File: config.mk
export PLATFORM = ihp-sg13g2
export DESIGN_NAME = axi_read_arbiter
export DESIGN_NICKNAME = d
export VERILOG_FILES = /design/src/rtl/axi_read_arbiter.sv
export SDC_FILE = /design/constraint.sdc
export NUM_CORES = 1
export LEC_CHECK = 0
export ABC_AREA = 1
export BUFFER_PORTS_ARGS = -buffer_cell sg13g2_buf_2
export CAP_MARGIN = 20
export CORE_AREA = 25 25 125 128
export CTS_CLUSTER_DIAMETER = 30
export DETAILED_ROUTE_END_ITERATION = 6
export DIE_AREA = 0 0 150 153
export GPL_TIMING_DRIVEN = 0
export PLACE_DENSITY_LB_ADDON = 0.25
export SYNTH_ARGS = -nofsm -noshare
export SYNTH_HDL_FRONTEND = slang
export SYNTH_SLANG_ARGS = --single-unit
File: constraint.sdc
create_clock -name clk -period 1.3 [get_ports clk]
set_input_delay 0.13 -clock clk [delete_from_list [all_inputs] [get_ports clk]]
set_output_delay 0.13 -clock clk [all_outputs]
set_load 0.05 [all_outputs]
File: src/rtl/axi_read_arbiter.sv
// axi_read_arbiter: shares one AXI read master (AR/R) between two requesters, tags AR with the winner index.
// Build option: define AXI_RD_ARB_FIXED_PRIO_EN for fixed priority (requester 0 first) instead of round-robin.
module axi_read_arbiter #(
   parameter int ADDR_WIDTH      = 56,
   parameter int DATA_WIDTH      = 64,
   parameter int MAX_OUTSTANDING = 4
) (
   input  logic                    clk,
   input  logic                    rstn,
   input  logic [1:0]              req_ar_valid,
   output logic [1:0]              req_ar_ready,
   input  logic [2*ADDR_WIDTH-1:0] req_ar_addr,
   input  logic [15:0]             req_ar_len,
   input  logic [5:0]              req_ar_size,
   output logic [1:0]              req_r_valid,
   input  logic [1:0]              req_r_ready,
   output logic [DATA_WIDTH-1:0]   req_r_data,
   output logic [1:0]              req_r_resp,
   output logic                    req_r_last,
   output logic                    m_ar_valid,
   input  logic                    m_ar_ready,
   output logic [ADDR_WIDTH-1:0]   m_ar_addr,
   output logic                    m_ar_id,
   output logic [7:0]              m_ar_len,
   output logic [2:0]              m_ar_size,
   input  logic                    m_r_valid,
   output logic                    m_r_ready,
   input  logic [DATA_WIDTH-1:0]   m_r_data,
   input  logic                    m_r_id,
   input  logic [1:0]              m_r_resp,
   input  logic                    m_r_last,
   output logic                    err
);

   localparam int CW = $clog2(MAX_OUTSTANDING + 1);
   localparam logic [CW-1:0] MAX_CNT = CW'(MAX_OUTSTANDING);

   typedef enum logic {IDLE, HOLD} state_t;

   state_t             state_q, state_d;
   logic               hold_id_q, hold_id_d;
   logic [1:0][CW-1:0] cnt_q, cnt_d;
   logic               err_q, err_d;
`ifndef AXI_RD_ARB_FIXED_PRIO_EN
   logic               ptr_q, ptr_d;
`endif

   logic [1:0] elig;
   logic       arb_id, win_id, grant, ar_hs, orphan, r_hs;

   always_comb begin
      // NOTE: every signal driven here gets a value on every path, so no latch is inferred.
      for (int i = 0; i < 2; i++) elig[i] = req_ar_valid[i] && (cnt_q[i] < MAX_CNT);
`ifdef AXI_RD_ARB_FIXED_PRIO_EN
      arb_id = ~elig[0];
`else
      arb_id = elig[ptr_q] ? ptr_q : ~ptr_q;
`endif
      // While held, the locked requester owns the port regardless of eligibility changes.
      win_id = (state_q == HOLD) ? hold_id_q : arb_id;
      grant  = (state_q == HOLD) || (rstn && (elig != 2'b00));
      ar_hs  = grant && m_ar_ready;

      orphan = m_r_valid && (cnt_q[m_r_id] == '0);
      r_hs   = m_r_valid && m_r_ready;

      state_d   = (grant && !m_ar_ready) ? HOLD : IDLE;
      hold_id_d = (grant && !m_ar_ready) ? win_id : hold_id_q;
`ifndef AXI_RD_ARB_FIXED_PRIO_EN
      ptr_d     = ar_hs ? ~ptr_q : ptr_q;
`endif
      err_d     = err_q || orphan;

      cnt_d = cnt_q;
      for (int i = 0; i < 2; i++) begin
         logic inc, dec;
         inc = ar_hs && (win_id == 1'(i));
         dec = r_hs && m_r_last && !orphan && (m_r_id == 1'(i));
         if (inc && !dec)      cnt_d[i] = cnt_q[i] + CW'(1);
         else if (dec && !inc) cnt_d[i] = cnt_q[i] - CW'(1);
      end
   end

   assign m_ar_valid   = grant;
   assign m_ar_id      = win_id;
   assign m_ar_addr    = win_id ? req_ar_addr[2*ADDR_WIDTH-1:ADDR_WIDTH] : req_ar_addr[ADDR_WIDTH-1:0];
   assign m_ar_len     = win_id ? req_ar_len[15:8] : req_ar_len[7:0];
   assign m_ar_size    = win_id ? req_ar_size[5:3] : req_ar_size[2:0];
   assign req_ar_ready = ar_hs ? (win_id ? 2'b10 : 2'b01) : 2'b00;

   // Orphan beats are drained by the arbiter itself and never shown to a requester.
   assign req_r_valid  = (m_r_valid && !orphan) ? (m_r_id ? 2'b10 : 2'b01) : 2'b00;
   assign m_r_ready    = orphan || req_r_ready[m_r_id];
   assign req_r_data   = m_r_data;
   assign req_r_resp   = m_r_resp;
   assign req_r_last   = m_r_last;
   assign err          = err_q;

   always_ff @(posedge clk or negedge rstn) begin
      if (!rstn) begin
         state_q   <= IDLE;
         hold_id_q <= 1'b0;
         cnt_q     <= '0;
         err_q     <= 1'b0;
`ifndef AXI_RD_ARB_FIXED_PRIO_EN
         ptr_q     <= 1'b0;
`endif
      end else begin
         // NOTE: non-blocking assignments so every flop samples the pre-edge value of its _d.
         state_q   <= state_d;
         hold_id_q <= hold_id_d;
         cnt_q     <= cnt_d;
         err_q     <= err_d;
`ifndef AXI_RD_ARB_FIXED_PRIO_EN
         ptr_q     <= ptr_d;
`endif
      end
   end

endmodule

Word-level counts from Yosys, hierarchy flattened
Index checks and enable logic that the tools add are counted.
{ "op_classes": {"add_sub_neg": 4, "mul": 0, "div_mod_pow": 0, "order_cmp": 4, "n_eq_ne": 0, "shift": 0, "n_mux": 20, "bitwise": 3, "n_reduce_logical": 31} }
{ "op_table": {"columns": ["op", "n"], "rows": [
  ["$mux W56", 1],
  ["$mux W3", 7],
  ["$logic_and A1 B1 Y1", 18],
  ["$mux W2", 4],
  ["$mux W8", 1],
  ["$mux W1", 7],
  ["$add A3 B1 Y3 const B", 2],
  ["$logic_not A1 Y1", 6],
  ["$lt A3 B3 Y1 const B", 2],
  ["$reduce_bool A2 Y1", 3],
  ["$sub A3 B1 Y3 const B", 2],
  ["$lt A1 B2 Y1 const B", 2],
  ["$logic_not A3 Y1", 1],
  ["$logic_or A1 B1 Y1", 3],
  ["$not A1 Y1", 3]
]} }
{ "totals": {"register_bits": 10, "latch_bits": 0, "ram_bits": 0, "mem_bits_ro": 0, "input_bits": 210, "output_inout_bits": 142, "elab_cells": 68, "n_memories": 0} }

Logic depth before layout (Yosys ltp)
Gate-level depths: netlist (run 1).
{ "logic_depth": {"word_depth": 12, "ltp_mapped": 12, "ltp_nobuf": 12} }

Worst setup path before layout (run 1)
OpenSTA, ideal clock, no wires.
{ "synth_timing": {"path_type": "reg-to-reg", "from": "reg cnt_q[2] (netlist name)", "to": "reg cnt_q[0] (netlist name)", "arrival_ns": 1.281, "required_ns": 1.177, "setup_slack_ns": -0.104, "path_stages_with_launch": 7, "period_less_slack_ns": 1.404, "cell_sequence": "dfrbpq_1 nor3_1 nor3_1 nand2_2 nor2_1 nand2b_2 xor2_1"} }
{ "synth_between": {"elab_chain_len": 12, "elab_cells_between_ends": 28, "cone_classes": "1 x order compare; 7 x mux; 1 x bitwise; 19 x reduce/logical"} }
{ "synth_lines": {"columns": ["item", "line", "text"], "rows": [
  ["start: declaration", "42", "logic [1:0][CW-1:0] cnt_q, cnt_d;"],
  ["start signal: assignment", "112", "cnt_q <= cnt_d;"],
  ["branches (longest 12 deep; another with $lt A3 B3 Y1)", null, null]
]} }
Parallel ways; which one is timed is not known. The select of a mux whose other input is x is not followed.
A chain may end at the register's enable or synchronous reset.

Final worst setup path (run 1)
{ "layout_timing": {"from": "reg cnt_q[2] (netlist name)", "to": "out m_ar_addr[27]"} }
{ "layout_between": {"elab_chain_len": 7} }
{ "layout_lines": {"columns": ["item", "line", "text"], "rows": [
  ["$lt A3 B3 Y1", "53", "for (int i = 0; i < 2; i++) elig[i] = req_ar_valid[i] && (cnt_q[i] < MAX_CNT);"],
  ["$logic_and A1 B1 Y1", "53", null],
  ["$mux W1 (implied by the code) (2 in series)", "57", "arb_id = elig[ptr_q] ? ptr_q : ~ptr_q;"],
  ["$mux W1", "57", null],
  ["$mux W1", "60", "win_id = (state_q == HOLD) ? hold_id_q : arb_id;"],
  ["$mux W56", "86", "assign m_ar_addr = win_id ? req_ar_addr[2*ADDR_WIDTH-1:ADDR_WIDTH] : req_ar_addr[ADDR_WIDTH-1:0];"],
  ["end: declaration", "22", "output logic [ADDR_WIDTH-1:0] m_ar_addr,"]
]} }
No other way between the ends. The select of a mux whose other input is x is not followed.

==> results of run 1 <==
## power by group through the flow
stage / clock network, mW / registers, mW / logic [mW]
global placement: 0 / 0.681 / 4.48
global route: 0.164 / 0.695 / 6.95
finish: 0.148 / 0.683 / 6.69
floorplan: 0 / 0.695 / 3.32
CTS: 0.152 / 0.681 / 6.21
detailed placement: 0 / 0.689 / 4.57
## what timing repair did
action,CTS,global route
gates resized for setup,133,29
gates cloned,0,0
endpoints found under the setup margin,67,75
pin swaps,1,6
setup buffers,14,8
## routing by layer
metal | vias up | GRT usage [%]
Metal1 | 1363 | -
Metal2 | 1191 | 28.1
Metal3 | 68 | 18.5
Metal4 | 2 | 0.0983
Metal5 | - | 0
## worst min-delay path, delay by kind of cell
kind,cells,cell delay (ps)
AND/OR/NAND/NOR,2,100
buffers and inverters,1,70
## cells in the mapped netlist
cell type	instances
sg13g2_buf_1	67
sg13g2_mux2_1	67
sg13g2_nand2_1	26
sg13g2_inv_1	12
sg13g2_dfrbpq_1	10
sg13g2_nand2_2	10
sg13g2_nand3_1	8
sg13g2_nor2_1	8
sg13g2_buf_2	4
sg13g2_nand2b_1	4
sg13g2_o21ai_1	4
sg13g2_buf_8	3
sg13g2_xnor2_1	3
sg13g2_inv_4	2
sg13g2_nor2_2	2
sg13g2_nor2b_1	2
sg13g2_nor3_1	2
sg13g2_xor2_1	2
sg13g2_a21oi_1	1
sg13g2_buf_4	1
sg13g2_nand2b_2	1
sg13g2_nand3b_1	1
sg13g2_nand4_1	1
## area by class of cell
type	count	area (sq um)
inverters	14	87.1
fillers	451	2640
clock buffers	3	43.5
flip-flops and latches	10	494
multi-input cells	142	1920
repair buffers	315	3940
plain buffers	71	646
## logic make-up after synthesis
family | synth area share [%]
flip-flops | 15.9
buffers and inverters | 22.6
AO/OA/AOI/OAI | 1.47
XOR/XNOR | 2.36
AND/OR/NAND/NOR | 18.2
multiplexers | 39.5
## cell usage in the layout, fill, tap and decap left out
master	netlist	routed
sg13g2_nor3_1	2	1
sg13g2_nand2b_1	4	4
sg13g2_buf_1	67	82
sg13g2_o21ai_1	4	4
sg13g2_nand3b_1	1	1
sg13g2_nor2b_1	2	2
sg13g2_a21oi_1	1	1
sg13g2_nor2_2	2	3
sg13g2_inv_4	2	2
sg13g2_nand2b_2	1	1
sg13g2_nor2_1	8	7
sg13g2_nand2_1	26	23
sg13g2_xor2_1	2	2
sg13g2_nand2_2	10	13
sg13g2_buf_8	3	46
sg13g2_inv_1	12	12
sg13g2_xnor2_1	3	3
sg13g2_buf_2	4	217
sg13g2_nand4_1	1	1
sg13g2_nand3_1	8	8
sg13g2_mux2_1	67	67
sg13g2_buf_16	0	11
sg13g2_dfrbpq_2	0	2
sg13g2_dfrbpq_1	10	8
sg13g2_buf_4	1	33
sg13g2_nor3_2	0	1
## sequential cells by signal (all words and copies together) (netlist names)
signal	count
state_q	1
cnt_q	6
ptr_q	1
err	1
hold_id_q	1
## worst min-delay path by stage
stage,slack [ps],start,endpoint
floorplan,230,rstn,cnt_q[0]$_DFFE_PN0P_
global placement,270,err$_DFF_PN0_,err$_DFF_PN0_
detailed placement,280,err$_DFF_PN0_,err$_DFF_PN0_
CTS,160,m_r_valid,err$_DFF_PN0_
global route,160,rstn,ptr_q$_DFFE_PN0P_
finish,160,m_r_valid,err$_DFF_PN0_
## stage by stage
step / std cells / hold WS, ps / cell area [sq um]
6_report: 555 / 161 / 7120
5_1_grt: 555 / 164 / 7120
4_1_cts: 551 / 156 / 6860
3_5_place_dp: 534 / 280 / 5730
3_3_place_gp: 526 / 274 / 5670
2_1_floorplan: 241 / 227 / 3090
==> metrics.txt, run 1 <==
average cell area after synthesis 12.8 sq um; capture point of the worst reg-to-reg path cnt_q[2]$_DFFE_PN0P_; clock sinks 10; number of register bits inferred by synthesis 10; Worst R2R Path Depth 14; flop2flop setup slack -30 ps; source of the worst register-to-register timing path cnt_q[2]$_DFFE_PN0P_; Yosys top cell area share 39.5%; number of gates on the worst path with buffers counted 11; total power 7.52 mW; slew at the pin closest to its max-slew limit 242 ps; antenna violations before repair 0; Setup-failing EPs final 69; final wirelength 20.7 mm; Setup crit start cnt_q[2]$_DFFE_PN0P_; max-cap violation count 0; First-pass DRT Iterations 4; core region area 9770 sq um; total gr overflow 0; Slew Viols, Final 0; die area 23000 sq um; I/O pins 352; Internal Pwr Total 4.24 mW; die height 153 microns; worst slack at placement -458 ps; required time of the critical path 1170 ps; post-synthesis cell type count 23; synthesis-to-layout area growth 131%; remaining antenna violation count after routing 0; share of final-layout standard cells stronger than drive strength 1 59.3%; CTS Hold Buffers Added 0; maximum clock frequency 0.700 GHz; slowest cell delay on critical path 200 ps; top fanout value on the critical path 8; wire length of the first global-routing pass 27.0 mm; Total Negative Setup Slacks -5240 ps; H-tree levels 1; DRC 0; total via count after detailed routing 2624; max-fanout violation count 0; count of buffer and inverter cells on the critical path 6; Post-Syn Instances 241; fin worst setup slack -129 ps; TritonCTS Buffers 3; share of synthesized area occupied by flip-flops and latches 15.9%; Iter 0 DRT Violations 134; Worst slew margin 90.4%; sequential share of power 9.1%; Net count, final 767; fraction of the cycle the final worst path needs 110%; final clock skew 1.62 ps; number of instances on the worst hold path 3; minimum clock period after layout 1430 ps; Metal2 wire length 11.0 mm; wire per inst 37.3 microns; net switching power figure 3.28 mW; estimated wirelength of the detail-placed design 17.3 mm; worst setup path category flop to output port; Clock Path Buffers 2; area of the mapped netlist 3080 sq um; antenna cells 0; die width 150 microns; dominant cells by area after synthesis sg13g2_mux2_1, sg13g2_dfrbpq_1, sg13g2_buf_1; biggest area consumer among synthesized cells sg13g2_mux2_1; routed length on Metal3 9.31 mm; DR top layer Metal5; worst-skew pair later-pin latency 170 ps; port buffer count 285; startpoint class of the critical path flop; status finished, violations left; clock tree from TritonCTS done; VDD IR max 15.1 mV; element type at the critical path end output port; pwr dens 1060 nW/um^2; vias in the first global route 2804; warning count from the yosys run 1; violated checks setup timing; clock-pin slew reported for the worst setup and hold paths after clock tree synthesis 40 ps; clock root buffer sg13g2_buf_4; P_leak 254 nW; Critical-path top delay cell sg13g2_dfrbpq_2; routed length on Metal4 366 microns; Most common cell on crit path sg13g2_nand2_2; Global Route Usage Sum 11.4%; endpoints failing hold 0; pin count of the biggest net entering global routing 9; power share of the clock group 2.0%; net count of the mapped netlist 451; destination of the critical timing path m_ar_addr[27]; combinational group share of total power 88.9%; Starting Density 31.5%; routability congestion estimate from global placement 0.656; worst hold path class input port to flop; cell chain of the critical path inv_4 > nand2_2 > nand2_2 > nand3_1 > nand2_2 > buf_8 > buf_1 > buf_16 > buf_16 > mux2_1 > buf_8; placement row count 26; switching power as a share of total power 43.6%; tap cells 0; crit-path leading delay family buffers and inverters; final core utilization 72.9%; via-per-instance ratio 4.73; arrival time at the worst endpoint 1300 ps; setup repair after global routing missed its margin yes
(Power assumes the default switching activity.)
==> run 2: changes to the inputs <==
--- a/config.mk
+++ b/config.mk
@@ -5,13 +5,13 @@
 export SDC_FILE = /design/constraint.sdc
 export NUM_CORES = 1
 export LEC_CHECK = 0
-export ABC_AREA = 1
+export ABC_CLOCK_PERIOD_IN_PS = 1300
 export BUFFER_PORTS_ARGS = -buffer_cell sg13g2_buf_2
 export CAP_MARGIN = 20
-export CORE_AREA = 25 25 125 128
+export CORE_AREA = 25 25 123 126
 export CTS_CLUSTER_DIAMETER = 30
 export DETAILED_ROUTE_END_ITERATION = 6
-export DIE_AREA = 0 0 150 153
+export DIE_AREA = 0 0 148 151
 export GPL_TIMING_DRIVEN = 0
 export PLACE_DENSITY_LB_ADDON = 0.25
 export SYNTH_ARGS = -nofsm -noshare
==> run 2 against run 1 <==
Compared with the run above: the flow still finishes with violations (setup timing); via count rose by 1.6%; sequential share of layout area rose by 0.45 points; global-route usage rose by 0.50 points; sequential cell count did not move; synthesized area fell by 6.8%; clock skew barely moved; synthesized cell count fell by 13%; clock power barely moved; setup slack improved by 29 ps; first-iteration DRC count rose by 27%.
==> metrics.txt, run 2 <==
fin worst setup slack -99.6 ps (was -129 ps); most common cell after layout, fill and taps aside sg13g2_buf_2 (unchanged); P_leak 262 nW (was 254 nW); clock sinks 10 (unchanged); Worst slew margin 85.5% (was 90.4%); status finished, violations left (unchanged); clock root buffer sg13g2_buf_4 (unchanged); register containing the most flip-flops in the final layout cnt_q (unchanged); Critical-path top delay cell sg13g2_dfrbpq_2 (unchanged); top fanout value on the critical path 8 (unchanged); worst hold path class input port to flop (unchanged); arrival time at the worst endpoint 1270 ps (was 1300 ps); commonest cells after routing, fill and taps aside sg13g2_buf_2, sg13g2_buf_1, sg13g2_mux2_1 (unchanged); worst slack at placement -462 ps (was -458 ps); pin count of the biggest net entering global routing 9 (unchanged); die height 151 microns (was 153 microns); worst-skew pair later-pin latency 160 ps (was 170 ps); net switching power figure 2.88 mW (was 3.28 mW); most used standard cells in the synthesized netlist sg13g2_mux2_1, sg13g2_buf_1, sg13g2_dfrbpq_1 (was sg13g2_buf_1, sg13g2_mux2_1, sg13g2_nand2_1); Clock Path Buffers 2 (unchanged); wire per inst 42.1 microns (was 37.3 microns); slowest cell delay on critical path 190 ps (was 200 ps); Fillers 438 (was 451); average cell area after synthesis 13.7 sq um (was 12.8 sq um); First-pass DRT Iterations 5 (was 4); switching power as a share of total power 44.4% (was 43.6%); startpoint class of the critical path flop (unchanged); slew at the pin closest to its max-slew limit 364 ps (was 242 ps); H-tree levels 1 (unchanged); total gr overflow 0 (unchanged); antenna violations before repair 0 (unchanged); maximum clock frequency 0.715 GHz (was 0.700 GHz); power share of the clock group 2.2% (was 2.0%); vias in the first global route 2508 (was 2804); most common cell in the netlist sg13g2_mux2_1; element type at the critical path end output port (unchanged); Total Negative Setup Slacks -3510 ps (was -5240 ps); placement row count 26 (unchanged); Net count, final 734 (was 767); worst setup path category flop to output port (unchanged); Internal Pwr Total 3.60 mW (was 4.24 mW); WHS 131 ps (was 161 ps); post-synthesis cell type count 20 (was 23); setup repair after global routing missed its margin yes (unchanged); TritonCTS Buffers 3 (unchanged); Iter 0 DRT Violations 170 (was 134); antenna cells 0 (unchanged); final clock skew 1.65 ps (was 1.62 ps); routability congestion estimate from global placement 0.763 (was 0.656); via-per-instance ratio 5.11 (was 4.73); global routing Metal3 resource utilization 18.7% (was 18.5%); biggest area consumer among synthesized cells sg13g2_mux2_1 (unchanged); busiest layer in global routing Metal2 (unchanged); Metal4 track demand over resource 0.212% (was 0.0983%); fraction of the cycle the final worst path needs 108% (was 110%); share of final-layout standard cells stronger than drive strength 1 61.7% (was 59.3%); Global Route Usage Sum 12.0% (was 11.4%); Most common cell on crit path sg13g2_buf_8 (was sg13g2_nand2_2); max-cap violation count 0 (unchanged); Setup-failing EPs final 61 (was 69); estimated wirelength of the detail-placed design 19.0 mm (was 17.3 mm); DRC 0 (unchanged); Primary FF master, synth sg13g2_dfrbpq_1 (unchanged); final wirelength 22.0 mm (was 20.7 mm); net count of the mapped netlist 420 (was 451); dominant cells by area after synthesis sg13g2_mux2_1, sg13g2_buf_1, sg13g2_dfrbpq_1 (was sg13g2_mux2_1, sg13g2_dfrbpq_1, sg13g2_buf_1); warning count from the yosys run 1 (unchanged); total via count after detailed routing 2665 (was 2624); count of buffer and inverter cells on the critical path 5 (was 6); violated checks setup timing (unchanged); synthesis-to-layout area growth 135% (was 131%); share of synthesized area occupied by flip-flops and latches 17.1% (was 15.9%); VDD IR max 8.99 mV (was 15.1 mV); sequential share of power 10.5% (was 9.1%); Post-Syn Instances 210 (was 241); combinational group share of total power 87.3% (was 88.9%); Starting Density 30.0% (was 31.5%); Area after DPL 5540 sq um (was 5730 sq um); die area 22300 sq um (was 23000 sq um); required time of the critical path 1170 ps (about the same); clock tree from TritonCTS done (unchanged); number of register bits inferred by synthesis 10 (unchanged); Yosys top cell area share 46.2% (was 39.5%); Slew Viols, Final 0 (unchanged); pwr dens 962 nW/um^2 (was 1060 nW/um^2); minimum clock period after layout 1400 ps (was 1430 ps); wire length of the first global-routing pass 26.8 mm (was 27.0 mm); Final Instance Area 6740 sq um (was 7120 sq um); flip-flop count of the largest register after layout 6 (unchanged); total power 6.48 mW (was 7.52 mW); crit-path leading delay family buffers and inverters (unchanged); max-fanout violation count 0 (unchanged); CTS Hold Buffers Added 0 (unchanged); clock-pin slew reported for the worst setup and hold paths after clock tree synthesis 40 ps (about the same); cell chain of the critical path nand2b_1 > a221oi_1 > buf_2 > buf_8 > buf_8 > buf_8 > mux2_1 > buf_8 (was inv_4 > nand2_2 > nand2_2 > nand3_1 > nand2_2 > buf_8 > buf_1 > buf_16 > buf_16 > mux2_1 > buf_8); core region area 9580 sq um (was 9770 sq um); remaining antenna violation count after routing 0 (unchanged); GR Metal2 Demand/Resource 30.4% (was 28.1%); endpoints failing hold 0 (unchanged); tap cells 0 (unchanged); die width 148 microns (was 150 microns); I/O pins 352 (unchanged); port buffer count 285 (unchanged); area of the mapped netlist 2870 sq um (was 3080 sq um)
==> run 2: changes by cell type after synthesis, moves of 5 or more <==
| cell | change |
|---|---|
| sg13g2_buf_1 | +5 |
| sg13g2_nor2b_1 | +7 |
| sg13g2_nand2_2 | -10 |
| sg13g2_nand3_1 | -8 |
| sg13g2_mux2_1 | +6 |
| sg13g2_inv_1 | -10 |
| sg13g2_nand2_1 | -17 |
==> run 2: worst reg2reg max path, stage delays in order, from the launching register on <==
cell	delay (ps)
sg13g2_dfrbpq_2	200
sg13g2_nor2b_2	90
sg13g2_a221oi_1	100
sg13g2_buf_2	120
sg13g2_buf_1	90
sg13g2_nor3_2	160
sg13g2_buf_1	110
sg13g2_mux2_1	160
sg13g2_xnor2_1	100
==> run 2: kinds of logic (layout without fill, tap and decap cells) <==
kind of cell    after synthesis  count (layout)  synth area share [%]
buf+inv                      77             389                  19.5
mux                          73              73                  46.2
simple gates                 40              40                  12.5
flops                        10              10                  17.1
xor+xnor                      7               7                  3.54
compound gates                3               3                  1.14
==> run 2: area by class of cell <==
type                            count  area (sq um)  share of cell area (%)
Timing Repair Buffer              310          3630                    53.8
Sequential cell                    10           497                    7.38
Clock buffer                        3          43.5                   0.646
Multi-Input combinational cell    123          1840                    27.3
Buffer                             74           724                    10.7
Inverter                            2          10.9                   0.162
==> run 2: worst paths after layout <==
path                                      start                     to  slack [ps]  depth (start not counted)
max reg2reg                cnt_q[2]$_DFFE_PN0P_   cnt_q[2]$_DFFE_PN0P_          40                          8
max                        cnt_q[5]$_DFFE_PN0P_          m_ar_addr[39]        -100                          8
min                                  m_ar_ready      state_q$_DFF_PN0_         130                          2
max in group asynchronous                  rstn  hold_id_q$_DFFE_PN0P_         920                          2
min reg2reg                       err$_DFF_PN0_          err$_DFF_PN0_         290                          1
min in group asynchronous                  rstn   cnt_q[2]$_DFFE_PN0P_         290                          2
==> run 2: routing by layer <==
| layer | part of all wire, % | wire [microns] |
|---|---|---|
| Metal4 | 2.8 | 621 |
| Metal3 | 44 | 9710 |
| Metal5 | 0.050 | 11 |
| Metal2 | 53 | 11600 |
==> run 2: timing repair <==
action                     in CTS  in global routing
setup buffers                   9                  7
setup endpoints to repair      72                 72
pin swaps                       2                  2
resized for setup             119                 23
==> run 2: through the flow <==
step	utilization, %	std cells
2_1_floorplan	-	210
3_3_place_gp	57.2	495
3_5_place_dp	57.9	504
4_1_cts	67.2	516
5_1_grt	70.3	522
6_report	70.3	522
==> run 2: power groups by stage <==
stage	Sequential (mW)	Combinational, mW	Clock [mW]
4_1_cts	0.679	5.19	0.152
2_1_floorplan	0.659	2.87	0
5_1_grt	0.694	5.84	0.164
3_5_place_dp	0.680	4.03	0
6_report	0.680	5.66	0.146
3_3_place_gp	0.677	3.95	0
==> run 3: changes to the inputs <==
--- a/config.mk
+++ b/config.mk
@@ -7,13 +7,14 @@
 export LEC_CHECK = 0
 export ABC_CLOCK_PERIOD_IN_PS = 1300
 export BUFFER_PORTS_ARGS = -buffer_cell sg13g2_buf_2
-export CAP_MARGIN = 20
+export CAP_MARGIN = 30
 export CORE_AREA = 25 25 123 126
 export CTS_CLUSTER_DIAMETER = 30
 export DETAILED_ROUTE_END_ITERATION = 6
 export DIE_AREA = 0 0 148 151
 export GPL_TIMING_DRIVEN = 0
 export PLACE_DENSITY_LB_ADDON = 0.25
+export RECOVER_POWER = 25
 export SYNTH_ARGS = -nofsm -noshare
 export SYNTH_HDL_FRONTEND = slang
 export SYNTH_SLANG_ARGS = --single-unit
==> run 3 against run 2 <==
Compared with the run above: the flow still finishes with violations (setup timing); highest routed layer unchanged; combinational power hardly changed; first-iteration DRC count is 15% lower; routed wire length hardly changed; core utilization is 0.25 points lower; sequential power hardly changed.
==> metrics.txt, run 3 (synthesis results as in run 2) <==
status finished, violations left (unchanged); violated checks setup timing (unchanged); Critical-path top delay cell sg13g2_dfrbpq_2 (unchanged); Most common cell on crit path sg13g2_buf_8 (unchanged); P_leak 261 nW (was 262 nW); VDD IR max 7.32 mV (was 8.99 mV); DRC 0 (unchanged); remaining antenna violation count after routing 0 (unchanged); antenna violations before repair 0 (unchanged); worst setup path category flop to output port (unchanged); minimum clock period after layout 1400 ps (about the same); total gr overflow 0 (unchanged); Setup-failing EPs final 61 (unchanged); arrival time at the worst endpoint 1270 ps (about the same); endpoints failing hold 0 (unchanged); WHS 131 ps (about the same); max-fanout violation count 0 (unchanged); slew at the pin closest to its max-slew limit 364 ps (unchanged); max-cap violation count 0 (unchanged); required time of the critical path 1170 ps (about the same); startpoint class of the critical path flop (unchanged); flip-flop count of the largest register after layout 6 (unchanged); wire per inst 42.1 microns (about the same); final clock skew 1.65 ps (unchanged); port buffer count 285 (unchanged); clock tree from TritonCTS done (unchanged); tap cells 0 (unchanged); slowest cell delay on critical path 190 ps (about the same); clock root buffer sg13g2_buf_4 (unchanged); routed length on Metal4 764 microns (was 621 microns); routed length on Metal3 9.70 mm (was 9.71 mm); count of buffer and inverter cells on the critical path 5 (unchanged); Area after DPL 5540 sq um (unchanged); total power 6.47 mW (was 6.48 mW); total via count after detailed routing 2668 (was 2665); CTS Hold Buffers Added 0 (unchanged); maximum clock frequency 0.715 GHz (about the same); worst-skew pair later-pin latency 160 ps (about the same); Global Route Usage Sum 12.0% (unchanged); worst slack at placement -462 ps (unchanged); Clock Path Buffers 2 (unchanged); final wirelength 22.0 mm (about the same); Net count, final 734 (unchanged); estimated wirelength of the detail-placed design 19.0 mm (unchanged); Worst slew margin 85.5% (unchanged); top fanout value on the critical path 8 (unchanged); routability congestion estimate from global placement 0.763 (unchanged); Metal2 wire length 11.5 mm (was 11.6 mm); Final Instance Area 6710 sq um (was 6740 sq um); pin count of the biggest net entering global routing 9 (unchanged); crit-path leading delay family buffers and inverters (unchanged); clock-pin slew reported for the worst setup and hold paths after clock tree synthesis 40 ps (about the same); antenna cells 0 (unchanged); Slew Viols, Final 0 (unchanged); final core utilization 70.1% (was 70.3%); fin worst setup slack -98.1 ps (was -99.6 ps); die height 151 microns (unchanged); TritonCTS Buffers 3 (unchanged); core region area 9580 sq um (unchanged); via-per-instance ratio 5.11 (about the same); vias in the first global route 2508 (unchanged); share of final-layout standard cells stronger than drive strength 1 59.2% (was 61.7%); worst hold path class input port to flop (unchanged); commonest cells after routing, fill and taps aside sg13g2_buf_2, sg13g2_buf_1, sg13g2_mux2_1 (unchanged); die area 22300 sq um (unchanged); setup repair after global routing missed its margin yes (unchanged); total instance count after detailed placement 504 (unchanged); I/O pins 352 (unchanged); register containing the most flip-flops in the final layout cnt_q (unchanged); cell chain of the critical path nand2b_1 > a221oi_1 > buf_2 > buf_8 > buf_8 > buf_8 > mux2_1 > buf_8 (unchanged); most common cell after layout, fill and taps aside sg13g2_buf_2 (unchanged); Total Negative Setup Slacks -3500 ps (was -3510 ps); pwr dens 964 nW/um^2 (was 962 nW/um^2); H-tree levels 1 (unchanged); clock sinks 10 (unchanged); Fillers 449 (was 438); element type at the critical path end output port (unchanged); non-filler cells in the finished layout 522 (unchanged); First-pass DRT Iterations 4 (was 5); flop2flop setup slack 40 ps (about the same); fraction of the cycle the final worst path needs 108% (about the same); wire length of the first global-routing pass 26.8 mm (unchanged); placement row count 26 (unchanged); Starting Density 30.0% (unchanged); die width 148 microns (unchanged); Iter 0 DRT Violations 145 (was 170); synthesis-to-layout area growth 134% (was 135%)
run 3: cell types whose count changed in the layout (fill, tap and decap cells not counted):
cell | previous run | this run
sg13g2_buf_1 | 79 | 92
sg13g2_buf_2 | 219 | 206
run 3: repair_timing:
action | in CTS | in global routing
hold endpoints to repair | 0 | 0
setup buffers | 9 | 7
resized for setup | 119 | 23
pin swaps | 2 | 2
setup endpoints to repair | 72 | 72
run 3: worst paths after layout:
kind,startpoint,endpoint,cells after the start
max in group asynchronous,rstn,hold_id_q$_DFFE_PN0P_,2
min reg2reg,err$_DFF_PN0_,err$_DFF_PN0_,1
max reg2reg,cnt_q[2]$_DFFE_PN0P_,cnt_q[2]$_DFFE_PN0P_,8
min,m_ar_ready,state_q$_DFF_PN0_,2
min in group asynchronous,rstn,cnt_q[2]$_DFFE_PN0P_,2
max,cnt_q[5]$_DFFE_PN0P_,m_ar_addr[39],8
run 3: final cells by class:
class / count / area [sq um] / share of cell area, %
multi-input cells: 123 / 1840 / 27.4
repair buffers: 310 / 3600 / 53.6
clock buffers: 3 / 43.5 / 0.649
inverters: 2 / 10.9 / 0.162
plain buffers: 74 / 724 / 10.8
flip-flops and latches: 10 / 497 / 7.41
run 3: layer usage:
layer	up-vias	part of all wire, %	global-route usage, %
Metal2	1279	52	30.4
Metal1	1284	-	-
Metal4	5	3.5	0.212
Metal3	100	44	18.7
Metal5	-	0.068	0
run 3: where the power goes:
group | internal (mW) | switching (mW)
clock network | 0.0845 | 0.0611
registers | 0.603 | 0.0766
logic | 2.91 | 2.74
total | 3.60 | 2.88
